--- src/rtl/pa_hazard_pkg.sv ---
// pa_hazard_pkg: forwarding select codes and hazard FSM state encoding
package pa_hazard_pkg;
    localparam logic [1:0] FWD_RF  = 2'b00;
    localparam logic [1:0] FWD_EX  = 2'b01;
    localparam logic [1:0] FWD_MEM = 2'b10;
    localparam logic [1:0] FWD_WB  = 2'b11;
    typedef enum logic {IDLE = 1'b0, STALL = 1'b1} state_t;
endpackage

--- src/rtl/hazard_ctrl_unit_if.sv ---
// hazard_ctrl_unit_if: pipeline-side signals seen and driven by the hazard controller
interface hazard_ctrl_unit_if #(parameter int NSRC = 2, parameter int AW = 5, parameter int CNT_W = 16);
    logic                ex_rf_le, mem_rf_le, wb_rf_le;
    logic [AW-1:0]       ex_rd, mem_rd, wb_rd;
    logic                ex_load;
    logic [NSRC*AW-1:0]  id_rs;
    logic [NSRC-1:0]     id_sr;
    logic                mem_busy, flush, clr_stats;
    logic                pc_le, id_le, pipe_le, nop;
    logic [2*NSRC-1:0]   fwd_sel;
    logic [CNT_W-1:0]    bubble_cnt;
    modport master (
        output ex_rf_le, mem_rf_le, wb_rf_le, ex_rd, mem_rd, wb_rd, ex_load, id_rs, id_sr,
               mem_busy, flush, clr_stats,
        input  pc_le, id_le, pipe_le, nop, fwd_sel, bubble_cnt
    );
    modport slave (
        input  ex_rf_le, mem_rf_le, wb_rf_le, ex_rd, mem_rd, wb_rd, ex_load, id_rs, id_sr,
               mem_busy, flush, clr_stats,
        output pc_le, id_le, pipe_le, nop, fwd_sel, bubble_cnt
    );
endinterface

--- src/rtl/fwd_sel_enc.sv ---
// fwd_sel_enc: forwarding source select for one ID operand, EX > MEM > WB > RF
module fwd_sel_enc import pa_hazard_pkg::*; #(
    parameter int AW = 5
) (
    input  logic [AW-1:0] rs,
    input  logic          sr,
    input  logic          ex_le,
    input  logic          mem_le,
    input  logic          wb_le,
    input  logic [AW-1:0] ex_rd,
    input  logic [AW-1:0] mem_rd,
    input  logic [AW-1:0] wb_rd,
    output logic [1:0]    sel
);
    logic live;
    assign live = sr & (|rs);
    always_comb
        sel = !live                    ? FWD_RF  :
              (ex_le  && ex_rd  == rs) ? FWD_EX  :
              (mem_le && mem_rd == rs) ? FWD_MEM :
              (wb_le  && wb_rd  == rs) ? FWD_WB  : FWD_RF;
endmodule

--- src/rtl/hazard_ctrl_unit.sv ---
// hazard_ctrl_unit: forwarding selects, load-use bubble FSM, memory freeze and bubble statistics
module hazard_ctrl_unit import pa_hazard_pkg::*; #(
    parameter int NSRC     = 2,
    parameter int AW       = 5,
    parameter int LOAD_LAT = 1,
    parameter int CNT_W    = 16
) (
    input logic               clk,
    input logic               rst_n,
    hazard_ctrl_unit_if.slave bus
);
    localparam int CW = $clog2(LOAD_LAT) + 1;
    logic [NSRC-1:0]   hit;
    logic [2*NSRC-1:0] fwd;
    logic              hazard, stall_req, busy;
    state_t            state_q, state_d;
    logic [CW-1:0]     cnt_q, cnt_d;
    logic [CNT_W-1:0]  bubble_q;
    for (genvar i = 0; i < NSRC; i++) begin : g_src
        logic [AW-1:0] rs;
        assign rs     = bus.id_rs[i*AW +: AW];
        assign hit[i] = bus.id_sr[i] & (|rs) & (rs == bus.ex_rd);
        fwd_sel_enc #(.AW(AW)) u_enc (
            .rs(rs), .sr(bus.id_sr[i]),
            .ex_le(bus.ex_rf_le), .mem_le(bus.mem_rf_le), .wb_le(bus.wb_rf_le),
            .ex_rd(bus.ex_rd), .mem_rd(bus.mem_rd), .wb_rd(bus.wb_rd),
            .sel(fwd[2*i +: 2])
        );
    end
    assign hazard      = bus.ex_load & (|hit);
    assign bus.fwd_sel = fwd;
    always_ff @(posedge clk or negedge rst_n) begin
        if (!rst_n) begin
            state_q <= IDLE;
            cnt_q   <= '0;
        end else begin
            state_q <= state_d;
            cnt_q   <= cnt_d;
        end
    end
    // a hazard only needs the STALL state when more than one bubble is owed
    always_comb begin
        state_d = state_q;
        cnt_d   = cnt_q;
        if (!bus.mem_busy) begin
            if (bus.flush) begin
                state_d = IDLE;
                cnt_d   = '0;
            end else if (state_q == IDLE) begin
                if (hazard && LOAD_LAT > 1) begin
                    state_d = STALL;
                    cnt_d   = CW'(LOAD_LAT - 2);
                end
            end else if (cnt_q == '0) begin
                state_d = IDLE;
            end else begin
                cnt_d = cnt_q - CW'(1);
            end
        end
    end
    always_comb begin
        busy        = bus.mem_busy;
        stall_req   = !bus.flush & (hazard | (state_q == STALL));
        bus.nop     = !busy & (bus.flush | hazard | (state_q == STALL));
        bus.pc_le   = !busy & !stall_req;
        bus.id_le   = !busy & !stall_req;
        bus.pipe_le = !busy;
    end
    always_ff @(posedge clk or negedge rst_n) begin
        if (!rst_n)
            bubble_q <= '0;
        else if (bus.clr_stats)
            bubble_q <= '0;
        else if (bus.nop && bubble_q != '1)
            bubble_q <= bubble_q + CNT_W'(1);
    end
    assign bus.bubble_cnt = bubble_q;
endmodule

--- src/flat_wrapper.sv ---
// flat-port wrapper written by rule: the top's interface ports become plain ports
module hazard_ctrl_unit_flat import pa_hazard_pkg::*;
#(
    parameter int NSRC     = 2,
    parameter int AW       = 5,
    parameter int LOAD_LAT = 1,
    parameter int CNT_W    = 16
)
  (clk, rst_n, bus_ex_rf_le, bus_mem_rf_le, bus_wb_rf_le, bus_ex_rd, bus_mem_rd, bus_wb_rd, bus_ex_load, bus_id_rs, bus_id_sr, bus_mem_busy, bus_flush, bus_clr_stats, bus_pc_le, bus_id_le, bus_pipe_le, bus_nop, bus_fwd_sel, bus_bubble_cnt);
  hazard_ctrl_unit_if #(.NSRC(NSRC), .AW(AW), .CNT_W(CNT_W)) bus_i ();
  input logic clk;
  input logic rst_n;
  input wire logic [$bits(bus_i.ex_rf_le)-1:0] bus_ex_rf_le;
  input wire logic [$bits(bus_i.mem_rf_le)-1:0] bus_mem_rf_le;
  input wire logic [$bits(bus_i.wb_rf_le)-1:0] bus_wb_rf_le;
  input wire logic [$bits(bus_i.ex_rd)-1:0] bus_ex_rd;
  input wire logic [$bits(bus_i.mem_rd)-1:0] bus_mem_rd;
  input wire logic [$bits(bus_i.wb_rd)-1:0] bus_wb_rd;
  input wire logic [$bits(bus_i.ex_load)-1:0] bus_ex_load;
  input wire logic [$bits(bus_i.id_rs)-1:0] bus_id_rs;
  input wire logic [$bits(bus_i.id_sr)-1:0] bus_id_sr;
  input wire logic [$bits(bus_i.mem_busy)-1:0] bus_mem_busy;
  input wire logic [$bits(bus_i.flush)-1:0] bus_flush;
  input wire logic [$bits(bus_i.clr_stats)-1:0] bus_clr_stats;
  output wire logic [$bits(bus_i.pc_le)-1:0] bus_pc_le;
  output wire logic [$bits(bus_i.id_le)-1:0] bus_id_le;
  output wire logic [$bits(bus_i.pipe_le)-1:0] bus_pipe_le;
  output wire logic [$bits(bus_i.nop)-1:0] bus_nop;
  output wire logic [$bits(bus_i.fwd_sel)-1:0] bus_fwd_sel;
  output wire logic [$bits(bus_i.bubble_cnt)-1:0] bus_bubble_cnt;
  assign bus_i.ex_rf_le = bus_ex_rf_le;
  assign bus_i.mem_rf_le = bus_mem_rf_le;
  assign bus_i.wb_rf_le = bus_wb_rf_le;
  assign bus_i.ex_rd = bus_ex_rd;
  assign bus_i.mem_rd = bus_mem_rd;
  assign bus_i.wb_rd = bus_wb_rd;
  assign bus_i.ex_load = bus_ex_load;
  assign bus_i.id_rs = bus_id_rs;
  assign bus_i.id_sr = bus_id_sr;
  assign bus_i.mem_busy = bus_mem_busy;
  assign bus_i.flush = bus_flush;
  assign bus_i.clr_stats = bus_clr_stats;
  assign bus_pc_le = bus_i.pc_le;
  assign bus_id_le = bus_i.id_le;
  assign bus_pipe_le = bus_i.pipe_le;
  assign bus_nop = bus_i.nop;
  assign bus_fwd_sel = bus_i.fwd_sel;
  assign bus_bubble_cnt = bus_i.bubble_cnt;
  hazard_ctrl_unit #(.NSRC(NSRC), .AW(AW), .LOAD_LAT(LOAD_LAT), .CNT_W(CNT_W)) u_core (.clk(clk), .rst_n(rst_n), .bus(bus_i));
endmodule
--- config.mk ---
export PLATFORM = asap7
export DESIGN_NAME = hazard_ctrl_unit_flat
export DESIGN_NICKNAME = d
export VERILOG_FILES = /design/src/rtl/pa_hazard_pkg.sv /design/src/rtl/hazard_ctrl_unit_if.sv /design/src/rtl/fwd_sel_enc.sv /design/src/rtl/hazard_ctrl_unit.sv /design/src/flat_wrapper.sv
export SDC_FILE = /design/constraint.sdc
export NUM_CORES = 1
export LEC_CHECK = 0
export ABC_AREA = 0
export BUFFER_PORTS_ARGS = -buffer_cell BUFx2_ASAP7_75t_R
export CORE_UTILIZATION = 43
export CORNER = BC
export CTS_BUF_LIST = BUFx8_ASAP7_75t_R
export CTS_CLUSTER_DIAMETER = 25
export DETAILED_ROUTE_END_ITERATION = 10
export PLACE_DENSITY = 0.71
export SETUP_SLACK_MARGIN = 40.0
export SLEW_MARGIN = 10
export SYNTH_ARGS = -nofsm -noshare
export SYNTH_HDL_FRONTEND = slang
export SYNTH_SLANG_ARGS = --single-unit
--- constraint.sdc ---
# times in ps, capacitances in fF
create_clock -name clk -period 395 [get_ports clk]
set_clock_uncertainty 15 [all_clocks]
set_input_delay 39.5 -clock clk [delete_from_list [all_inputs] [get_ports clk]]
set_output_delay 39.5 -clock clk [all_outputs]
set_load 1 [all_outputs]
==> metrics.md, run 1 <==
| Metric | Value |
|---|---|
| Placed cell areas | `approximately 27 um^2` |
| Crit end category | `flop` |
| Yosys warning count | `1` |
| Number of max-cap violations | `0` |
| Total CTS buffers | `3` |
| H-Tree Depth | `1` |
| ANT cells | `0` |
| Number of post-CTS setup repair buffers | `0` |
| Post-layout nets | `279` |
| Max clock buf depth | `2` |
| Power per Cell Area | `a little over 5000 nW/um^2` |
| First-pass DRT Iterations | `3` |
| Most used DFF post-synth | `DFFASRHQNx1` |
| Site Rows | `25` |
| Die H | `around 9 um` |
| Synth-to-Final Area Change | `32.7%` |
| Max Transition Viols Final | `0` |
| Synth cell count leaders | `33 x INVx1, 24 x XNOR2x2, 16 x DFFASRHQNx1` |
| Max FFs per register | `16` |
| Core footprint | `approximately 47 um^2` |
| Setup CP Type | `reg -> reg` |
| Sequential fraction of the synthesis area | `around 28%` |
| VDD IR max | `between 1 and 1.5 mV` |
| Multi-input logic area | `13.5 um^2` |
| Largest net degree at the start of global routing | `17` |
| Dpl hpwl | `approximately 400 um` |
| Slew @ Worst Pin | `approximately 62 ps` |
| Fmax | `about 3300 MHz` |
| Wire length on M4 | `55 um` |
| CP max stage delay | `50 ps` |
| Buf+Inv Stages, Crit Path | `0` |
| Cell variety after synth | `32` |
| Setup TNS | `0 ps` |
| CP Cell Sequence | `OR5x1, OR4x2, OR5x1, OA21x2, OA211x2, XNOR2x2, AND2x2` |
| Most used cell, CP | `OR5x1` |
| DP Cell Count | `between 200 and 300` |
| Hold Crit Class | `in -> async` |
| Final Total Pwr | `between 100 and 150 uW` |
| Async SR Flop Fraction | `between 90% and 100%` |
| Final setup vio count | `0` |
| Initial drt markers | `14` |
| Critical path arrival | `between 300 and 400 ps` |
| Post-Syn Instances | `roughly 170` |
| Fin crit period | `a little over 300 ps` |
| M2 wire length | `172 um` |
| TritonCTS clock tree | `built` |
| FILL cells | `around 270` |
| Drc violations | `0` |
| Die width | `roughly 9.0 um` |
| CP delay by family, top | `simple AND/OR/NAND/NOR gates` |
| Vias per cell | `between 6 and 7` |
| Synth Area per Inst | `0.129 um^2` |
| Yosys reg bits | `16` |
| Antenna-violating nets left | `0` |
| Tcrit/Tclk final | `around 77%` |
| Max layer used | `M5` |
| Status | `finished clean` |
| GRT Overall Usage | `~7.6%` |
| Sequential Area | `6.07 um^2` |
| Worst setup SP type | `flop` |
| Die Area | `81.8 um^2` |
| WL final | `467 um` |
| Clock Sinks | `16` |
| First-pass GRT wire length | `a little under 800 um` |
| Later-pin clock latency in the skew report | `roughly 33 ps` |
| Cell with the most instances after synthesis | `INVx1` |
| Final-report hold violation count | `0` |
| Starting Density | `45.4%` |
| Global route overflow | `0` |
| Vias in the first global route | `~1800` |
| Cell leakage power | `between 15 and 20 nW` |
| Vias | `1791` |
| Yosys top cell area share | `around 28%` |
| IO buf count | `59` |
| Worst hold margin | `~8 ps` |
| RSZ-0062 raised after global routing | `no` |
| RePlAce Congestion | `0.528` |
| Routed wl M3 | `around 210 um` |
| Slew HR | `80.8%` |
| Synth top area cells | `DFFASRHQNx1 28%, XNOR2x2 18%, INVx1 6.8%, OA211x2 6.6%, AND2x2 3.7%` |
| Required time worst endpoint | `roughly 400 ps` |
| Wire per inst | `about 1.6 um` |
| Crit-path max FO | `6` |
| Worst path slowest cell | `DFFASRHQNx1` |
| Worst-path clk slew | `10 ps` |
| IO Pins | `60` |
| Post-synth top area cell | `DFFASRHQNx1` |
| Design area | `28.3 um^2` |
| Ratio of cells with drive above 1 in the final layout | `about half` |
| Layout Cells excl Fill | `slightly below 300` |
| CTS Root Cell | `BUFx8` |
| Synthesized cell area | `between 20 and 25 um^2` |
-- final timing paths --
check	start	end	slack, ps	depth (start not counted)
worst max-delay path	u_core.bus.bubble_cnt[3]$_DFFE_PN0P_	u_core.bus.bubble_cnt[9]$_DFFE_PN0P_	91	7
worst min-delay path	rst_n	u_core.bus.bubble_cnt[6]$_DFFE_PN0P_	8	2
worst max register to register	u_core.bus.bubble_cnt[3]$_DFFE_PN0P_	u_core.bus.bubble_cnt[9]$_DFFE_PN0P_	91	7
worst min register to register	u_core.bus.bubble_cnt[15]$_DFFE_PN0P_	u_core.bus.bubble_cnt[15]$_DFFE_PN0P_	29	1
max in group asynchronous	rst_n	u_core.bus.bubble_cnt[1]$_DFFE_PN0P_	347	2
min in group clk	bus_clr_stats	u_core.bus.bubble_cnt[15]$_DFFE_PN0P_	12	3
-- metal layers --
layer	global-route usage (%)	vias to the layer above
M2	16.2	922
M4	3.18	36
M1	-	709
M6	0	0
M5	3.76	0
M3	14.0	124
M7	0	-
-- cells in the final DEF (no fill, tap or decap) --
cell	instances
OA211x2	12
OAI21x1	4
OR2x4	1
INVx1	33
OA22x2	1
AOI211x1	1
OR5x1	5
AND5x1	2
AOI22x1	2
OR4x1	4
XNOR2x1	1
DFFASRHQNx1	16
AND3x1	8
OR3x4	1
BUFx8	4
AOI21x1	2
AO22x1	1
NAND3x1	1
NAND2x1	4
TIEHIx1	16
OR4x2	1
AND2x2	9
AOI221x1	1
AND4x1	4
OA222x2	2
NOR3x1	1
XOR2x2	1
AO21x1	5
XNOR2x2	24
NOR2x1	6
BUFx2	61
OA21x2	6
OR3x1	2
-- stage by stage --
stage          setup slack, ps  utilization (%)
6_report                  90.9             60.2
5_1_grt                   87.2             60.2
4_1_cts                   92.3             60.2
3_5_place_dp              94.0             58.4
3_3_place_gp              97.6             58.4
2_1_floorplan              105                -
-- kinds of logic after synthesis --
group / share of synthesized area, %
AND/OR/NAND/NOR: 22.8
AO/OA/AOI/OAI: 20.8
XOR/XNOR: 19.6
flip-flops: 28.4
buffers and inverters: 8.13
other: 0.205
-- worst register-to-register path, stage by stage, from the launching register on --
cell         delay (ps)
DFFASRHQNx1          50
OR5x1                41
OR4x2                40
OR5x1                46
OA21x2               27
OA211x2              34
XNOR2x2              23
AND2x2               14
-- what timing repair did --
action / in CTS / in global routing
gates resized for setup: 0 / 0
hold buffers: 2 / 0
hold endpoints to repair: 17 / 0
-- power breakdown --
group | switching [mW] | total, mW | leakage, nW | internal, mW
clock | 0.0208 | 0.0664 | 0.609 | 0.0456
sequential | 0.000546 | 0.0347 | 1.60 | 0.0342
combinational | 0.0203 | 0.0450 | 14.1 | 0.0247
total | 0.0416 | 0.146 | 16.3 | 0.105
-- area by class of cell --
cell class | count | share of cell area (%)
timing repair buffer | 61 | 15.7
tie | 16 | 2.47
multi-input combinational | 112 | 47.7
inverter | 33 | 5.10
sequential | 16 | 21.4
clock buffer | 4 | 2.47
tap | 50 | 5.15
Power figures use the tool's default switching activity.
==> run 2: changes to the inputs <==
- PLACE_DENSITY: 0.71 -> 0.74
- clock period: 395 -> 270 ps (I/O delays scaled with it)
==> run 2 against run 1 <==
Critical endpoint unchanged; via count rose by 4.2%; cell count rose by 5.1%; setup slack worse by 90 ps; critical path depth unchanged; first-iteration DRC count shrank 7.1%; sequential power rose by 45%; maximum frequency up 13%; total power increased by 50%; flip-flop and latch count unchanged; sequential share of layout area decreased by 0.98 points; non-clock buffer count is 15 higher; utilization increased by 2.9 points.
==> metrics.md, run 2 (synthesis gave the netlist of run 1 again) <==
| Metric | Value |
|---|---|
| Die Area | `81.8 um^2 (unchanged)` |
| Global route overflow | `0 (unchanged)` |
| Buf+Inv Stages, Crit Path | `0 (unchanged)` |
| Core footprint | `47.0 um^2 (unchanged)` |
| Worst-path clk slew | `11 ps (about the same)` |
| Final Total Pwr | `219 uW (+50%)` |
| Clock Sinks | `16 (unchanged)` |
| Worst setup SP type | `flop` |
| Vias | `1866 (+4.2%)` |
| Setup TNS | `0 ps (unchanged)` |
| IO buf count | `59 (unchanged)` |
| Most used cell, CP | `OR5x1` |
| Status | `finished clean` |
| Starting Density | `45.4% (unchanged)` |
| Dpl hpwl | `393 um (-1.7%)` |
| Wire length on M4 | `42 um (-24%)` |
| RePlAce Congestion | `0.515 (-2.6%)` |
| Die H | `9.04 um (unchanged)` |
| RSZ-0062 raised after global routing | `yes` |
| Number of max-cap violations | `0 (unchanged)` |
| Fin crit period | `269 ps (-35.0 ps)` |
| Hold Crit Class | `in -> reg` |
| Fmax | `3720 MHz (+13%)` |
| Final setup vio count | `0 (unchanged)` |
| GRT Overall Usage | `7.59% (+0.023 points)` |
| Worst Hold Launch | `bus_clr_stats` |
| Post-layout nets | `294 (+5.4%)` |
| M2 wire length | `170 um (-1.2%)` |
| Layout Cells excl Fill | `307 (+5.1%)` |
| Slew HR | `79.8% (-0.91 points)` |
| Most frequent cells in the layout | `62 x BUFx2, 33 x INVx1, 24 x XNOR2x2` |
| Min-Delay Endpoint | `u_core.bus.bubble_cnt[15]$_DFFE_PN0P_` |
| Site Rows | `25 (unchanged)` |
| Worst reg2reg path depth | `7 (unchanged)` |
| Synth-to-Final Area Change | `39.0%` |
| CP Cell Sequence | `OR5x1, OR4x2, OR5x1, OA21x2, OA211x2, XNOR2x2, AND2x2` |
| DP Cell Count | `295 (+3.1%)` |
| Cell leakage power | `18.2 nW (+12%)` |
| CP max stage delay | `42 ps (-9 ps)` |
| R2R Path End | `u_core.bus.bubble_cnt[9]$_DFFE_PN0P_` |
| Crit end category | `flop` |
| First-pass DRT Iterations | `3 (unchanged)` |
| RR Startpoint | `u_core.bus.bubble_cnt[3]$_DFFE_PN0P_` |
| Drc violations | `0 (unchanged)` |
| IO Pins | `60 (unchanged)` |
| Commonest non-fill, non-tap cell in the layout | `BUFx2` |
| H-Tree Depth | `1 (unchanged)` |
| Vias in the first global route | `1886 (+2.7%)` |
| Hold path cells | `3` |
| ANT cells | `0 (unchanged)` |
| TritonCTS clock tree | `built` |
| Initial drt markers | `13 (-1)` |
| Critical path arrival | `274 ps (-35 ps)` |
| Tcrit/Tclk final | `99.7% (+23 points)` |
| VDD IR max | `3.44 mV (+140%)` |
| Total CTS buffers | `3 (unchanged)` |
| Die width | `9.04 um (unchanged)` |
| Final-report hold violation count | `0 (unchanged)` |
| Routed wl M3 | `216 um (+4.3%)` |
| Power per Cell Area | `7380 nW/um^2 (+43%)` |
| CP delay by family, top | `simple AND/OR/NAND/NOR gates` |
| Worst path slowest cell | `DFFASRHQNx1` |
| R2R Setup Slk | `0.9 ps (-90 ps)` |
| Setup CP Type | `reg -> reg` |
| Wire per inst | `1.53 um (-4.5%)` |
| Crit-path max FO | `6 (unchanged)` |
| Required time worst endpoint | `275 ps (-125 ps)` |
| First-pass GRT wire length | `785 um (+1.7%)` |
| Max FFs per register | `16 (unchanged)` |
| CTS Root Cell | `BUFx8` |
| Ratio of cells with drive above 1 in the final layout | `53.7% (+2.9 points)` |
| Later-pin clock latency in the skew report | `33 ps (about the same)` |
| Largest net degree at the start of global routing | `17 (unchanged)` |
| Antenna-violating nets left | `0 (unchanged)` |
| WL final | `469 um (+0.43%)` |
| Max Transition Viols Final | `0 (unchanged)` |
| Slew @ Worst Pin | `64.5 ps (+2.92 ps)` |
| Max clock buf depth | `2 (unchanged)` |
| Vias per cell | `6.08 (-0.90%)` |
-- run 2: changes by cell type in the layout (fill, tap and decap cells not counted), sizes merged --
cell	delta
BUF	+15
-- run 2: per-stage QoR --
stage / setup WS [ps] / hold slack, ps / utilization [%] / cell area (um^2)
global placement: 4.14 / 18.1 / 60.1 / 28.2
CTS: 1.56 / 0.398 / 62.6 / 29.4
finish: 0.908 / 0.864 / 63.1 / 29.7
global route: -2.43 / 0.719 / 63.1 / 29.7
floorplan: -12.9 / -4.90 / - / 22.0
detailed placement: 2.57 / 18.1 / 60.1 / 28.2
-- run 2: cell type report --
type / count / area (um^2)
clock buffer: 4 / 0.700
fill: 261 / 17.4
sequential: 16 / 6.07
multi-input combinational: 112 / 13.5
inverter: 33 / 1.44
timing repair buffer: 76 / 5.80
tap: 50 / 1.46
tie: 16 / 0.700
-- run 2: worst min-delay path: stages --
cell and delay (ps):
BUFx2 10, BUFx2 17, AOI21x1 7
-- run 2: repair_timing --
| action | 4_1_cts | 5_1_grt |
|---|---|---|
| endpoints found under the setup margin | 16 | 16 |
| hold buffers | 3 | 0 |
| resized for setup | 0 | 0 |
| pin swaps | 9 | 6 |
| gates cloned | 0 | 0 |
| setup buffers | 3 | 2 |
| hold endpoints to repair | 19 | 0 |
-- run 2: report_power, final --
part / switching (mW) / total, mW / internal, mW
Sequential: 0.000334 / 0.0503 / 0.0500
Clock: 0.0316 / 0.0984 / 0.0668
Combinational: 0.0309 / 0.0702 / 0.0392
Total: 0.0628 / 0.219 / 0.156
-- run 2: routing by layer --
metal	GRT usage [%]	share of wire, %
M2	16.5	36
M3	14.3	46
M7	0	0
M5	4.36	8.5
M6	0	0
M4	2.08	9.0
-- run 2: how the worst max path moves through the flow --
stage / from / end / slack (ps) / cells past startpoint
detailed placement: u_core.bus.bubble_cnt[4]$_DFFE_PN0P_ / u_core.bus.bubble_cnt[9]$_DFFE_PN0P_ / 3 / 7
floorplan: u_core.bus.bubble_cnt[0]$_DFFE_PN0P_ / u_core.bus.bubble_cnt[9]$_DFFE_PN0P_ / -13 / 7
global route: u_core.bus.bubble_cnt[0]$_DFFE_PN0P_ / u_core.bus.bubble_cnt[9]$_DFFE_PN0P_ / -2 / 7
global placement: u_core.bus.bubble_cnt[4]$_DFFE_PN0P_ / u_core.bus.bubble_cnt[9]$_DFFE_PN0P_ / 4 / 7
CTS: u_core.bus.bubble_cnt[4]$_DFFE_PN0P_ / u_core.bus.bubble_cnt[9]$_DFFE_PN0P_ / 2 / 7
finish: u_core.bus.bubble_cnt[3]$_DFFE_PN0P_ / u_core.bus.bubble_cnt[9]$_DFFE_PN0P_ / 0.9 / 7
